$ cat config.mk
export PLATFORM = ihp-sg13g2
export DESIGN_NAME = mux8_rr_arbiter
export DESIGN_NICKNAME = d
export VERILOG_FILES = /design/src/rtl/mux8_rr_arbiter.sv
export SDC_FILE = /design/constraint.sdc
export NUM_CORES = 1
export LEC_CHECK = 0
export BUFFER_PORTS_ARGS = -buffer_cell sg13g2_buf_2
export CAP_MARGIN = 5
export CORE_ASPECT_RATIO = 0.6
export CORE_MARGIN = 30
export CORE_UTILIZATION = 30
export DETAILED_ROUTE_END_ITERATION = 10
export HOLD_SLACK_MARGIN = 0.08
export PLACE_DENSITY_LB_ADDON = 0.1
export SLEW_MARGIN = 20
export SYNTH_ARGS = -nofsm -noshare
export SYNTH_HDL_FRONTEND = slang
export SYNTH_SLANG_ARGS = --single-unit
$ cat constraint.sdc
create_clock -name clk -period 3.3 [get_ports clk]
set_input_delay 0.66 -clock clk [delete_from_list [all_inputs] [get_ports clk]]
set_output_delay 0.66 -clock clk [all_outputs]
set_load 0.01 [all_outputs]
$ cat src/rtl/mux8_rr_arbiter.sv
`default_nettype none
// mux8_rr_arbiter: round-robin owner of a shared 8:1 bit mux, streaming the
// granted requester's bit with valid/ready and bursts capped at MAX_BURST beats.
// Rev 1.0
module mux8_rr_arbiter #(
  parameter int MAX_BURST = 4,
  parameter int CNT_W     = 8
) (
  input  logic       clk,
  input  logic       rst_n,
  input  logic [7:0] req,
  input  logic [7:0] a,
  input  logic       out_ready,
  output logic [7:0] gnt,
  output logic [2:0] sel,
  output logic       out_valid,
  output logic       y,
  output logic       busy
);

  localparam logic [0:0]       ST_IDLE     = 1'b0;
  localparam logic [0:0]       ST_GRANT    = 1'b1;
  localparam logic [CNT_W-1:0] C_LAST_BEAT = CNT_W'(MAX_BURST - 1);

  logic [0:0]       state_q, state_d;
  logic [7:0]       gnt_q,   gnt_d;
  logic [2:0]       sel_q,   sel_d;
  logic [2:0]       ptr_q,   ptr_d;
  logic [CNT_W-1:0] cnt_q,   cnt_d;

  logic       beat;
  logic       grant_end;
  logic [2:0] next_ptr;

  // First requester at or after 'start', wrapping modulo 8.
  function automatic logic [2:0] pick(input logic [7:0] r, input logic [2:0] start);
    logic [2:0] idx;
    pick = start;
    for (int k = 7; k >= 0; k--) begin
      idx = start + 3'(k);
      if (r[idx]) pick = idx;
    end
  endfunction

  assign busy      = (state_q == ST_GRANT);
  assign out_valid = busy && req[sel_q];
  assign beat      = out_valid && out_ready;
  assign grant_end = busy && (!req[sel_q] || (beat && (cnt_q == C_LAST_BEAT)));
  assign next_ptr  = sel_q + 3'd1;
  assign gnt       = gnt_q;
  assign sel       = sel_q;
  assign y         = a[sel_q];

  always_comb begin
    state_d = state_q;
    gnt_d   = gnt_q;
    sel_d   = sel_q;
    ptr_d   = ptr_q;
    cnt_d   = cnt_q;
    if (state_q == ST_IDLE) begin
      if (|req) begin
        state_d = ST_GRANT;
        sel_d   = pick(req, ptr_q);
        gnt_d   = 8'd1 << sel_d;
        cnt_d   = '0;
      end
    end else if (grant_end) begin
      // Handoff happens on the same edge so the stream sees no bubble.
      ptr_d = next_ptr;
      cnt_d = '0;
      if (|req) begin
        sel_d = pick(req, next_ptr);
        gnt_d = 8'd1 << sel_d;
      end else begin
        state_d = ST_IDLE;
        gnt_d   = '0;
      end
    end else if (beat) begin
      cnt_d = cnt_q + CNT_W'(1);
    end
  end

  always_ff @(posedge clk or negedge rst_n) begin
    if (!rst_n) begin
      state_q <= ST_IDLE;
      gnt_q   <= '0;
      sel_q   <= '0;
      ptr_q   <= '0;
      cnt_q   <= '0;
    end else begin
      state_q <= state_d;
      gnt_q   <= gnt_d;
      sel_q   <= sel_d;
      ptr_q   <= ptr_d;
      cnt_q   <= cnt_d;
    end
  end

endmodule
`default_nettype wire
$ cat ihp-sg13g2_excerpts/config.mk
# From ihp-sg13g2/config.mk (excerpt)
# The design's config.mk overrides what is set with ?=.
export DONT_USE_CELLS += \
sg13g2_lgcp_1 \
sg13g2_sighold \
sg13g2_slgcp_1 \
sg13g2_dfrbp_2
export MIN_ROUTING_LAYER    ?= Metal2
export MAX_ROUTING_LAYER    ?= Metal5
$ cat ihp-sg13g2_excerpts/tech.lef
# From ihp-sg13g2/lef/sg13g2_tech.lef (excerpt)
LAYER Metal1
  TYPE ROUTING ;
  DIRECTION HORIZONTAL ;
  PITCH 0.42 ;
  WIDTH 0.16 ;
END Metal1
LAYER Metal2
  TYPE ROUTING ;
  DIRECTION VERTICAL ;
  PITCH 0.48 ;
  WIDTH 0.20 ;
END Metal2
LAYER Metal3
  TYPE ROUTING ;
  DIRECTION HORIZONTAL ;
  PITCH 0.42 ;
  WIDTH 0.20 ;
END Metal3
LAYER Metal4
  TYPE ROUTING ;
  DIRECTION VERTICAL ;
  PITCH 0.48 ;
  WIDTH 0.20 ;
END Metal4
LAYER Metal5
  TYPE ROUTING ;
  DIRECTION HORIZONTAL ;
  PITCH 0.42 ;
  WIDTH 0.20 ;
END Metal5
# From ihp-sg13g2/lef/sg13g2_stdcell.lef (excerpt)
SITE CoreSite
  CLASS CORE ;
  SIZE 0.48 BY 3.78 ;
END CoreSite
$ cat ihp-sg13g2_excerpts/setRC.tcl
# From ihp-sg13g2/setRC.tcl (excerpt)
# kohm/um and pF/um, for estimates until the routed wires are extracted.
set_layer_rc -layer Metal2 -resistance 2.53519E-03 -capacitance 1.69121E-04
set_layer_rc -layer Metal3 -resistance 1.54329E-03 -capacitance 1.82832E-04
set_layer_rc -layer Metal4 -resistance 6.31424E-04 -capacitance 1.66454E-04
set_layer_rc -layer Metal5 -resistance 6.84051E-04 -capacitance 8.57431E-05
set_wire_rc -signal -resistance 2.07259E-03 -capacitance 1.73072E-04
set_wire_rc -clock -resistance 2.48603E-03 -capacitance 1.44812E-04
$ cat ihp-sg13g2_excerpts/cells.lib
/* Parts of the Liberty data used for synthesis and timing (excerpt, values as in the source). It
   holds, for a selection of cell families, the type with the most total area after synthesis of the
   first run. It also covers part of the worst setup path after layout of the first run. Delay
   tables are given for some arcs of that path. Everything else is left out. */
/* ihp-sg13g2/lib/sg13g2_stdcell_typ_1p20V_25C.lib */
library (sg13g2_stdcell_typ_1p20V_25C) {
  delay_model : table_lookup;
  capacitive_load_unit (1,pf);
  leakage_power_unit : "1pW";
  time_unit : "1ns";
  voltage_unit : "1V";
  input_threshold_pct_fall : 50;
  input_threshold_pct_rise : 50;
  nom_temperature : 25;
  nom_voltage : 1.2;
  output_threshold_pct_fall : 50;
  output_threshold_pct_rise : 50;
  slew_lower_threshold_pct_fall : 20;
  slew_lower_threshold_pct_rise : 20;
  slew_upper_threshold_pct_fall : 80;
  slew_upper_threshold_pct_rise : 80;
  operating_conditions (sg13g2_stdcell_typ_1p20V_25C) {
    process : 1;
    temperature : 25;
    voltage : 1.2;
  }
  lu_table_template (TIMING_DELAY_7x7ds1) {
    variable_1 : input_net_transition;
    variable_2 : total_output_net_capacitance;
  }
  cell (sg13g2_a21oi_1) {
    area : 9.072;
    cell_leakage_power : 114.477;
    pin (Y) {
      direction : "output";
      function : "!((A1*A2)+B1)";
      max_capacitance : 0.3;
    }
    pin (A1) {
      direction : "input";
      capacitance : 0.00301392;
      rise_capacitance : 0.00298592;
      fall_capacitance : 0.00304192;
    }
    pin (A2) {
      direction : "input";
      capacitance : 0.00304949;
      rise_capacitance : 0.00309582;
      fall_capacitance : 0.00300316;
    }
    pin (B1) {
      direction : "input";
      capacitance : 0.00287829;
      rise_capacitance : 0.0029488;
      fall_capacitance : 0.00280779;
    }
  }
  cell (sg13g2_and2_2) {
    area : 10.8864;
    pin (X) {
      direction : "output";
      function : "(A*B)";
      max_capacitance : 0.6;
      timing () {
        related_pin : "B";
        timing_sense : positive_unate;
        timing_type : combinational;
        cell_rise (TIMING_DELAY_7x7ds1) {
          index_1 ("0.0186, 0.0966, 0.174, 0.3294, 0.6408, 1.263, 2.5074");
          index_2 ("0.001, 0.0468, 0.078, 0.1296, 0.216, 0.36, 0.6");
          values ( \
            "0.0863817, 0.164218, 0.208246, 0.280281, 0.400073, 0.599395, 0.931629", \
            "0.119986, 0.198528, 0.24261, 0.314469, 0.434329, 0.633674, 0.965843", \
            "0.144608, 0.224905, 0.269037, 0.341002, 0.460875, 0.660283, 0.993076", \
            "0.181627, 0.265615, 0.309697, 0.381248, 0.500942, 0.700111, 1.03208", \
            "0.235511, 0.327055, 0.370792, 0.442369, 0.561368, 0.760781, 1.09274", \
            "0.307934, 0.414085, 0.460001, 0.531162, 0.650285, 0.849322, 1.18049", \
            "0.403586, 0.532255, 0.582371, 0.656539, 0.775702, 0.97391, 1.30546" \
          );
        }
      }
    }
    pin (A) {
      direction : "input";
      capacitance : 0.00253864;
      rise_capacitance : 0.00254264;
      fall_capacitance : 0.00253463;
    }
    pin (B) {
      direction : "input";
      capacitance : 0.00255322;
      rise_capacitance : 0.00261141;
      fall_capacitance : 0.00249503;
    }
  }
  cell (sg13g2_buf_1) {
    area : 7.2576;
    pin (X) {
      direction : "output";
      function : "A";
      max_capacitance : 0.3;
      timing () {
        related_pin : "A";
        timing_sense : positive_unate;
        timing_type : combinational;
        cell_rise (TIMING_DELAY_7x7ds1) {
          index_1 ("0.0186, 0.0966, 0.174, 0.3294, 0.6408, 1.263, 2.5074");
          index_2 ("0.001, 0.0234, 0.039, 0.0648, 0.108, 0.18, 0.3");
          values ( \
            "0.0497009, 0.115315, 0.158891, 0.230819, 0.350969, 0.551218, 0.884669", \
            "0.0829743, 0.149228, 0.192875, 0.26469, 0.385024, 0.585176, 0.91895", \
            "0.103788, 0.170779, 0.214343, 0.286279, 0.406452, 0.606907, 0.940268", \
            "0.132908, 0.202704, 0.246186, 0.317797, 0.437829, 0.63809, 0.971759", \
            "0.172056, 0.249008, 0.292117, 0.363637, 0.483223, 0.683356, 1.01661", \
            "0.224761, 0.315172, 0.358203, 0.429152, 0.5489, 0.747993, 1.08054", \
            "0.295565, 0.406667, 0.45348, 0.525325, 0.64542, 0.845755, 1.1786" \
          );
        }
      }
    }
    pin (A) {
      direction : "input";
      capacitance : 0.00226339;
      rise_capacitance : 0.00229273;
      fall_capacitance : 0.00223405;
    }
  }
  cell (sg13g2_dfrbpq_1) {
    area : 48.9888;
    cell_leakage_power : 510.516;
    pin (Q) {
      direction : "output";
      function : "IQ";
      max_capacitance : 0.3;
    }
    pin (CLK) {
      direction : "input";
      capacitance : 0.00276968;
      rise_capacitance : 0.00296935;
      fall_capacitance : 0.00253673;
    }
    pin (D) {
      direction : "input";
      capacitance : 0.00141962;
      rise_capacitance : 0.00140953;
      fall_capacitance : 0.00142972;
    }
    pin (RESET_B) {
      direction : "input";
      capacitance : 0.00508666;
      rise_capacitance : 0.00509659;
      fall_capacitance : 0.00507838;
    }
    ff (IQ,IQN) {
      clear : "RESET_B'";
      clocked_on : "CLK";
      next_state : "D";
    }
  }
  cell (sg13g2_mux4_1) {
    area : 38.1024;
    cell_leakage_power : 464.975;
    pin (X) {
      direction : "output";
      function : "(A0*(!S0*!S1))+(A1*(S0*!S1))+(A2*(!S0*S1))+(A3*(S0*S1))";
      max_capacitance : 0.3;
      timing () {
        related_pin : "A1";
        timing_sense : positive_unate;
        timing_type : combinational;
        cell_rise (TIMING_DELAY_7x7ds1) {
          index_1 ("0.0186, 0.0966, 0.174, 0.3294, 0.6408, 1.263, 2.5074");
          index_2 ("0.001, 0.0234, 0.039, 0.0648, 0.108, 0.18, 0.3");
          values ( \
            "0.133116, 0.212433, 0.257277, 0.32967, 0.449746, 0.649602, 0.982559", \
            "0.16857, 0.248164, 0.293081, 0.36538, 0.485607, 0.685501, 1.01895", \
            "0.196474, 0.276974, 0.322002, 0.394456, 0.514723, 0.714704, 1.04956", \
            "0.240607, 0.323754, 0.368851, 0.441431, 0.561912, 0.761813, 1.09454", \
            "0.307611, 0.395377, 0.441436, 0.514182, 0.634777, 0.834591, 1.16747", \
            "0.402266, 0.501343, 0.549558, 0.622322, 0.742874, 0.942752, 1.27579", \
            "0.528671, 0.648035, 0.699841, 0.775647, 0.897158, 1.09705, 1.4301" \
          );
        }
      }
    }
    pin (A0) {
      direction : "input";
      capacitance : 0.0027824;
      rise_capacitance : 0.00282588;
      fall_capacitance : 0.00273892;
    }
    pin (A1) {
      direction : "input";
      capacitance : 0.00275974;
      rise_capacitance : 0.00280055;
      fall_capacitance : 0.00271894;
    }
    pin (A2) {
      direction : "input";
      capacitance : 0.00278105;
      rise_capacitance : 0.0028228;
      fall_capacitance : 0.0027393;
    }
    pin (A3) {
      direction : "input";
      capacitance : 0.00284281;
      rise_capacitance : 0.00288339;
      fall_capacitance : 0.00280222;
    }
    pin (S0) {
      direction : "input";
      capacitance : 0.00824878;
      rise_capacitance : 0.00983066;
      fall_capacitance : 0.0066669;
    }
    pin (S1) {
      direction : "input";
      capacitance : 0.00501805;
      rise_capacitance : 0.0050733;
      fall_capacitance : 0.0049628;
    }
  }
  cell (sg13g2_nor2_1) {
    area : 7.2576;
    cell_leakage_power : 82.9235;
    pin (Y) {
      direction : "output";
      function : "!(A+B)";
      max_capacitance : 0.3;
    }
    pin (A) {
      direction : "input";
      capacitance : 0.00304068;
      rise_capacitance : 0.00301218;
      fall_capacitance : 0.00306918;
    }
    pin (B) {
      direction : "input";
      capacitance : 0.00291906;
      rise_capacitance : 0.00299277;
      fall_capacitance : 0.00284534;
    }
  }
  cell (sg13g2_o21ai_1) {
    area : 9.072;
    cell_leakage_power : 126.64;
    pin (Y) {
      direction : "output";
      function : "!((A1+A2)*B1)";
      max_capacitance : 0.3;
    }
    pin (A1) {
      direction : "input";
      capacitance : 0.00337155;
      rise_capacitance : 0.00346418;
      fall_capacitance : 0.00327892;
    }
    pin (A2) {
      direction : "input";
      capacitance : 0.0033406;
      rise_capacitance : 0.00352754;
      fall_capacitance : 0.00315366;
    }
    pin (B1) {
      direction : "input";
      capacitance : 0.00320963;
      rise_capacitance : 0.00329962;
      fall_capacitance : 0.00311964;
    }
  }
}
# --- Cells and area after synthesis of the first run, for the excerpt's cell types ---
synth_cells_by_type:
  columns: ["cell", "count", "total_area_um2"]
  rows:
  - ["dfrbpq_1", 23, 1126.7]
  - ["mux4_1", 18, 685.8]
  - ["o21ai_1", 36, 326.6]
  - ["nor2_1", 36, 261.3]
  - ["a21oi_1", 22, 199.6]
  - ["buf_1", 13, 94.3]
  - ["and2_2", 1, 10.9]
  - ["types not in the excerpt (26)", 167, 1875.6]
  - ["total", 316, 4580.8]

# --- Slew, load and delay along the final worst setup path of the first run ---
# Loads are pin plus wire capacitance. Wire resistance can move a delay away from a plain table lookup.
layout_launch:
  path_type: "input -> output"
  port_arrival_ns: 0.6600
layout_path_arcs:
  columns: ["cell", "pins", "edges", "input_wire_delay_ns", "input_slew_ns", "output_load_pF", "arc_delay_ns", "out_arrival_ns"]
  rows:
  - ["buf_2", "A->X", "rise->rise", 0.0000, 0.0001, 0.0293, 0.0901, 0.7502]
  - ["buf_1", "A->X", "rise->rise", 0.0001, 0.0685, 0.0196, 0.1259, 0.8761]
  - ["buf_1", "A->X", "rise->rise", 0.0001, 0.0878, 0.0364, 0.1816, 1.0578]
  - ["mux2_1", "A0->X", "rise->rise", 0.0005, 0.1539, 0.0148, 0.1734, 1.2318]
  - ["mux4_1", "A1->X", "rise->rise", 0.0002, 0.0757, 0.0157, 0.2110, 1.4430]
  - ["and2_2", "B->X", "rise->rise", 0.0001, 0.0847, 0.0192, 0.1459, 1.5890]
  - ["buf_2", "A->X", "rise->rise", 0.0003, 0.0558, 0.0135, 0.0931, 1.6824]
layout_path_end:
  arrival_time_ns: 1.6826
  t_required_ns: 2.6400
  setup_slack_ns: 0.9574

==> results of run 1 <==
[cell families after synthesis]
family	Yosys count	synth area share
buf+inv	42	0.0804
mux	37	0.225
simple gates	110	0.202
flops	23	0.246
xor+xnor	16	0.0507
compound gates	88	0.196
[cell usage after synthesis, drive strengths merged]
| library cell | n |
|---|---|
| nor3 | 10 |
| nand3 | 6 |
| or3 | 1 |
| dfrbpq | 23 |
| nor4 | 2 |
| mux4 | 18 |
| buf | 24 |
| mux2 | 19 |
| a22oi | 14 |
| nor2b | 11 |
| o21ai | 36 |
| a21o | 8 |
| nand2b | 7 |
| nor2 | 37 |
| a221oi | 7 |
| and4 | 1 |
| nand4 | 4 |
| and2 | 6 |
| xor2 | 6 |
| a21oi | 23 |
| nand2 | 17 |
| inv | 18 |
| xnor2 | 10 |
| or2 | 8 |
[final timing paths]
path	endpoint	cells past startpoint	slack, ns	from
worst min register to register	cnt_q[0]	2	0.30	cnt_q[0]
worst max register to register	gnt[7]	10	1.21	ptr_q[1]
max in group asynchronous	cnt_q[1]	4	1.95	rst_n
worst min-delay path	cnt_q[0]	2	0.30	cnt_q[0]
min in group asynchronous	gnt[4]	1	0.74	rst_n
worst max-delay path	out_valid	7	0.96	req[0]
[per-stage QoR]
step | instance area [sq um] | std cells | hold WS [ns] | utilization
final | 4970 | 363 | 0.298 | 0.331
after global routing | 4970 | 363 | 0.321 | 0.331
after CTS | 4970 | 363 | 0.299 | 0.331
after detailed placement | 4840 | 357 | 0.291 | 0.323
after global placement | 4840 | 357 | 0.291 | 0.323
after floorplan | 4580 | 316 | 0.273 | -
[sequential cells by signal, summed over array words and instances, names as in the netlist]
| register | count |
|---|---|
| ptr_q | 3 |
| sel | 3 |
| cnt_q | 8 |
| gnt | 8 |
| busy | 1 |
[worst max-delay path, cell delays in order]
cell and delay, ns:
buf_2 0.09, buf_1 0.13, buf_1 0.18, mux2_1 0.17, mux4_1 0.21, and2_2 0.15, buf_2 0.09
[final cells by class]
type                       instances  area (sq um)  share of cell area
sequential                        23          1130               0.227
multi-input combinational        251          3090               0.621
inverter                          18           102              0.0205
clock inverter                     1          5.44             0.00110
clock buffer                       5           118              0.0237
timing repair buffer              65           530               0.107
[per-layer routing]
metal / up-vias / GRT usage / share of wire / routed length [um]
Metal3: 13 / 0.0832 / 0.55 / 5810
Metal4: 2 / 0 / 0.0049 / 52
Metal1: 1269 / - / - / -
Metal2: 1129 / 0.0819 / 0.45 / 4720
Metal5: - / 0 / 0.00066 / 7
[power groups by stage]
stage / combinational (mW) / clock [mW] / sequential (mW)
after floorplan: 1.28 / 0 / 0.535
after global placement: 1.58 / 0 / 0.568
after detailed placement: 1.54 / 0 / 0.565
after CTS: 1.54 / 0.189 / 0.563
after global routing: 1.70 / 0.200 / 0.570
final: 1.55 / 0.182 / 0.561
==> impl_metrics.toml, run 1 <==
[outcome]
status = "complete, no violations"

[placed_design]
pre_cts_ws_ns = 0.839
portBuffers = 32
hpwlAfterDp_mm = 8.87
routabilityCongestion = 0.516

[layout]
fin_nets = 383
fillCellCount = 1013
final_cell_mix = "36 x nor2_1, 36 x o21ai_1, 33 x buf_1, 32 x buf_2, 23 x dfrbpq_1"
syn2layout_area_growth_pct = 8.44
drive_above_1_share = 0.118
antenna_cells = 0

[clock_tree]
cts_hold_buf = 0
cts_tree = "built"
path_clk_slew_ns = 0.03
cts_buffers = 5
cts_root_buffer = "buf_8"
cts_setup_buffers = 0
h-tree-depth = 2
clock-sinks = 23
cts_resized = 0
clk_latency_ns = 0.14
clockBufferDepth = 2

[sta]
fin_ws_ns = 0.957
finalClockSkew_ns = 0.00117
max_freq_mhz = 427
drv_fanout = 0
hold_violations = 0
fin_crit_sh = 0.710
fin_tns_setup_ns = 0
maxSlewViolCount = 0
worstMarginPinSlew_ns = 0.367
min_period_ns = 2.34
relSlewSlack = 0.854
rsz0062_at_grt = "no"
setup_viol = 0

[critical_path]
crit_fanout = 8
critPathKind = "input port to primary output"
cp_data_required_time_ns = 2.64
end_kind = "primary output"
arrival_ns = 1.68
cp-start-kind = "input port"

[power]
comb_power_share = 0.676
peakVddDrop_uv = 3740
seqPwrFrac = 0.245
leakagePower_nw = 646
intPower_mw = 1.33
switching_share = 0.418
p_switching_uw = 957
finalPower_mw = 2.29
power_density_nw_per_um2 = 461
pwr-share-clk = 0.079

[logic_synthesis]
synthCells = 316
synth_top_area_frac = 0.246
avgSynthCellArea_sq_um = 14.5
yosysWarnings = 1
netlist_area_sq_um = 4580
ys_top_cells_by_area = "dfrbpq_1 25%, mux4_1 15%, mux2_1 7.1%, o21ai_1 7.1%, nor2_1 5.7%"
synth_fp_nets = 335
synth-seq-area-share = 0.246
ys_ff_latch = 23
synth_cell_types = 33
synth.largest_area_cell = "dfrbpq_1"

[grt]
grt_pass1_vias = 2629
grt_overflow = 0
grt_pass1_wl_mm = 16.7
antenna_found_initial = 0
grt_max_degree = 9
track_usage = 0.0414

[floorplanning]
tap_cells = 0
ioPinCount = 33
num_rows = 25
core_area_sq_um = 15000
die_h_um = 156
die_width_um = 220
die_area_sq_um = 34200
initial_core_util = 0.305

[worst_hold_path]
min_path_type = "flip-flop to flip-flop"

[job]
maxCapViolations = 0

[routing]
finalWirelength_mm = 10.6
drt_iter0_drc = 91
drtAntennaViolNets = 0
dr.pass1.iters = 4
vias = 2413
wire_per_inst_um = 29.2
drc = 0
vias_per_cell = 6.65
(Power assumes the default switching activity.)
==> run 2, diff against run 1 <==
==> constraint.sdc (replaced) <==
create_clock -name clk -period 2 [get_ports clk]
set_input_delay 0.4 -clock clk [delete_from_list [all_inputs] [get_ports clk]]
set_output_delay 0.4 -clock clk [all_outputs]
set_load 0.01 [all_outputs]
==> run 2 against run 1 <==
Against the previous run: via count grew 4.2%; non-clock buffer count up 23; critical path type is now input port to flip-flop; largest cell class unchanged; die area unchanged; critical path depth grew 4; largest power group unchanged; final area up 5.0%; highest routed layer is now Metal4.
==> impl_metrics.toml, run 2 (same netlist as run 1, synthesis figures left out) <==
[outcome]
status = "complete, no violations"

[power]
comb_power_share = 0.686
peakVddDrop_uv = 6020
pwr-share-clk = 0.076
leakagePower_nw = 632
power_density_nw_per_um2 = 762
p_switching_mw = 1.63
switching_share = 0.411
seqPwrFrac = 0.239
intPower_mw = 2.34

[routing]
drtAntennaViolNets = 0
dr.pass1.iters = 5
wire_per_inst_um = 28.4
drc = 0
finalWirelength_mm = 11.0
vias_per_cell = 6.52
route.metal3.wl_mm = 6.00
route.metal4.wl_um = 76
wl_metal2_mm = 4.88
top_layer_used = "Metal4"
vias = 2515
drt_iter0_drc = 129

[floorplanning]
die_area_sq_um = 34200
core_area_sq_um = 15000
die_width_um = 220
die_h_um = 156
initial_core_util = 0.305
num_rows = 25
tap_cells = 0
ioPinCount = 33

[sta]
min_period_ns = 1.84
fin_tns_setup_ns = 0
relSlewSlack = 0.890
finalClockSkew_ns = 0.00207
maxSlewViolCount = 0
max_freq_mhz = 544
fin_crit_sh = 0.919
fin_hold_ws_ns = 0.310
rsz0062_at_grt = "no"
drv_fanout = 0
setup_viol = 0
hold_violations = 0
worstMarginPinSlew_ns = 0.277

[clock_tree]
path_clk_slew_ns = 0.03
cts_hold_buf = 0
cts_root_buffer = "buf_8"
cts_buffers = 5
clock-sinks = 23
clk_latency_ns = 0.14
h-tree-depth = 2
clockBufferDepth = 2
cts_tree = "built"

[grt]
grt_pass1_vias = 2687
grt_max_degree = 9
grt_pass1_wl_mm = 17.2
grt_overflow = 0
antenna_found_initial = 0
track_usage = 0.0427

[job]
maxCapViolations = 0

[placed_design]
portBuffers = 32
routabilityCongestion = 0.513
hpwlAfterDp_mm = 9.09

[layout]
final_cell_mix = "43 x buf_1, 40 x buf_2, 36 x nor2_1, 36 x o21ai_1, 22 x a21oi_1"
syn2layout_area_growth_pct = 13.9
fillCellCount = 1017
antenna_cells = 0
drive_above_1_share = 0.150
fin_nets = 406
mostFrequentLayoutCell = "buf_1"

[critical_path]
critPathKind = "input port to flip-flop"
cp-start-kind = "input port"
crit_fanout = 7
arrival_ns = 1.84
cp_data_required_time_ns = 2.01
end_kind = "flip-flop"

[worst_hold_path]
min_path_type = "flip-flop to flip-flop"
[run 2: changes by cell type in the layout (fill, tap and decap cells not counted), sizes merged]
| cell | delta |
|---|---|
| buf | +23 |
[run 2: layout make-up]
type	instances	area (sq um)	area share
multi-input cells	251	3090	0.592
clock buffers	5	118	0.0226
inverters	18	102	0.0195
flip-flops and latches	23	1130	0.217
repair buffers	88	775	0.149
clock inverters	1	5.44	0.00104
[run 2: routing by layer]
metal / track usage / vias up
Metal1: - / 1317
Metal5: 0 / -
Metal2: 0.0855 / 1171
Metal3: 0.0849 / 27
Metal4: 0 / 0
[run 2: worst max-delay path: stages]
cell,delay (ns)
buf_2,0.10
buf_8,0.10
mux2_1,0.11
mux2_1,0.16
mux2_1,0.16
or2_1,0.12
a21o_1,0.13
a22oi_1,0.16
xnor2_1,0.23
inv_2,0.08
o21ai_1,0.11
[run 2: path summary, 6_finish.rpt]
kind	start	to	slack, ns	cells after the start
worst max-delay path	req[2]	gnt[7]	0.16	11
worst min-delay path	cnt_q[0]	cnt_q[0]	0.31	2
worst max register to register	sel[1]	gnt[1]	0.17	11
worst min register to register	cnt_q[0]	cnt_q[0]	0.31	2
max in group asynchronous	rst_n	cnt_q[1]	1.09	3
min in group asynchronous	rst_n	gnt[5]	0.50	1
[run 2: repair_timing]
| item | in CTS | in global routing |
|---|---|---|
| setup buffers | 0 | 5 |
| resized for setup | 0 | 5 |
| setup endpoints to repair | 0 | 8 |
[run 2: power by group through the flow]
stage / clock network [mW] / logic, mW / registers [mW]
floorplan: 0 / 2.11 / 0.883
finish: 0.301 / 2.73 / 0.949
global route: 0.326 / 2.98 / 0.964
global placement: 0 / 2.68 / 0.953
detailed placement: 0 / 2.64 / 0.949
CTS: 0.308 / 2.65 / 0.945
[run 2: through the flow]
step | instance area, sq um | setup slack, ns | power [mW] | util | std cells
6_report | 5220 | 0.162 | 3.98 | 0.347 | 386
5_1_grt | 5220 | 0.0224 | 4.27 | 0.347 | 386
4_1_cts | 5170 | 0.0191 | 3.91 | 0.344 | 381
3_5_place_dp | 5050 | 0.0103 | 3.59 | 0.336 | 375
3_3_place_gp | 5050 | 0.00466 | 3.64 | 0.336 | 375
2_1_floorplan | 4580 | 0.309 | 2.99 | - | 316
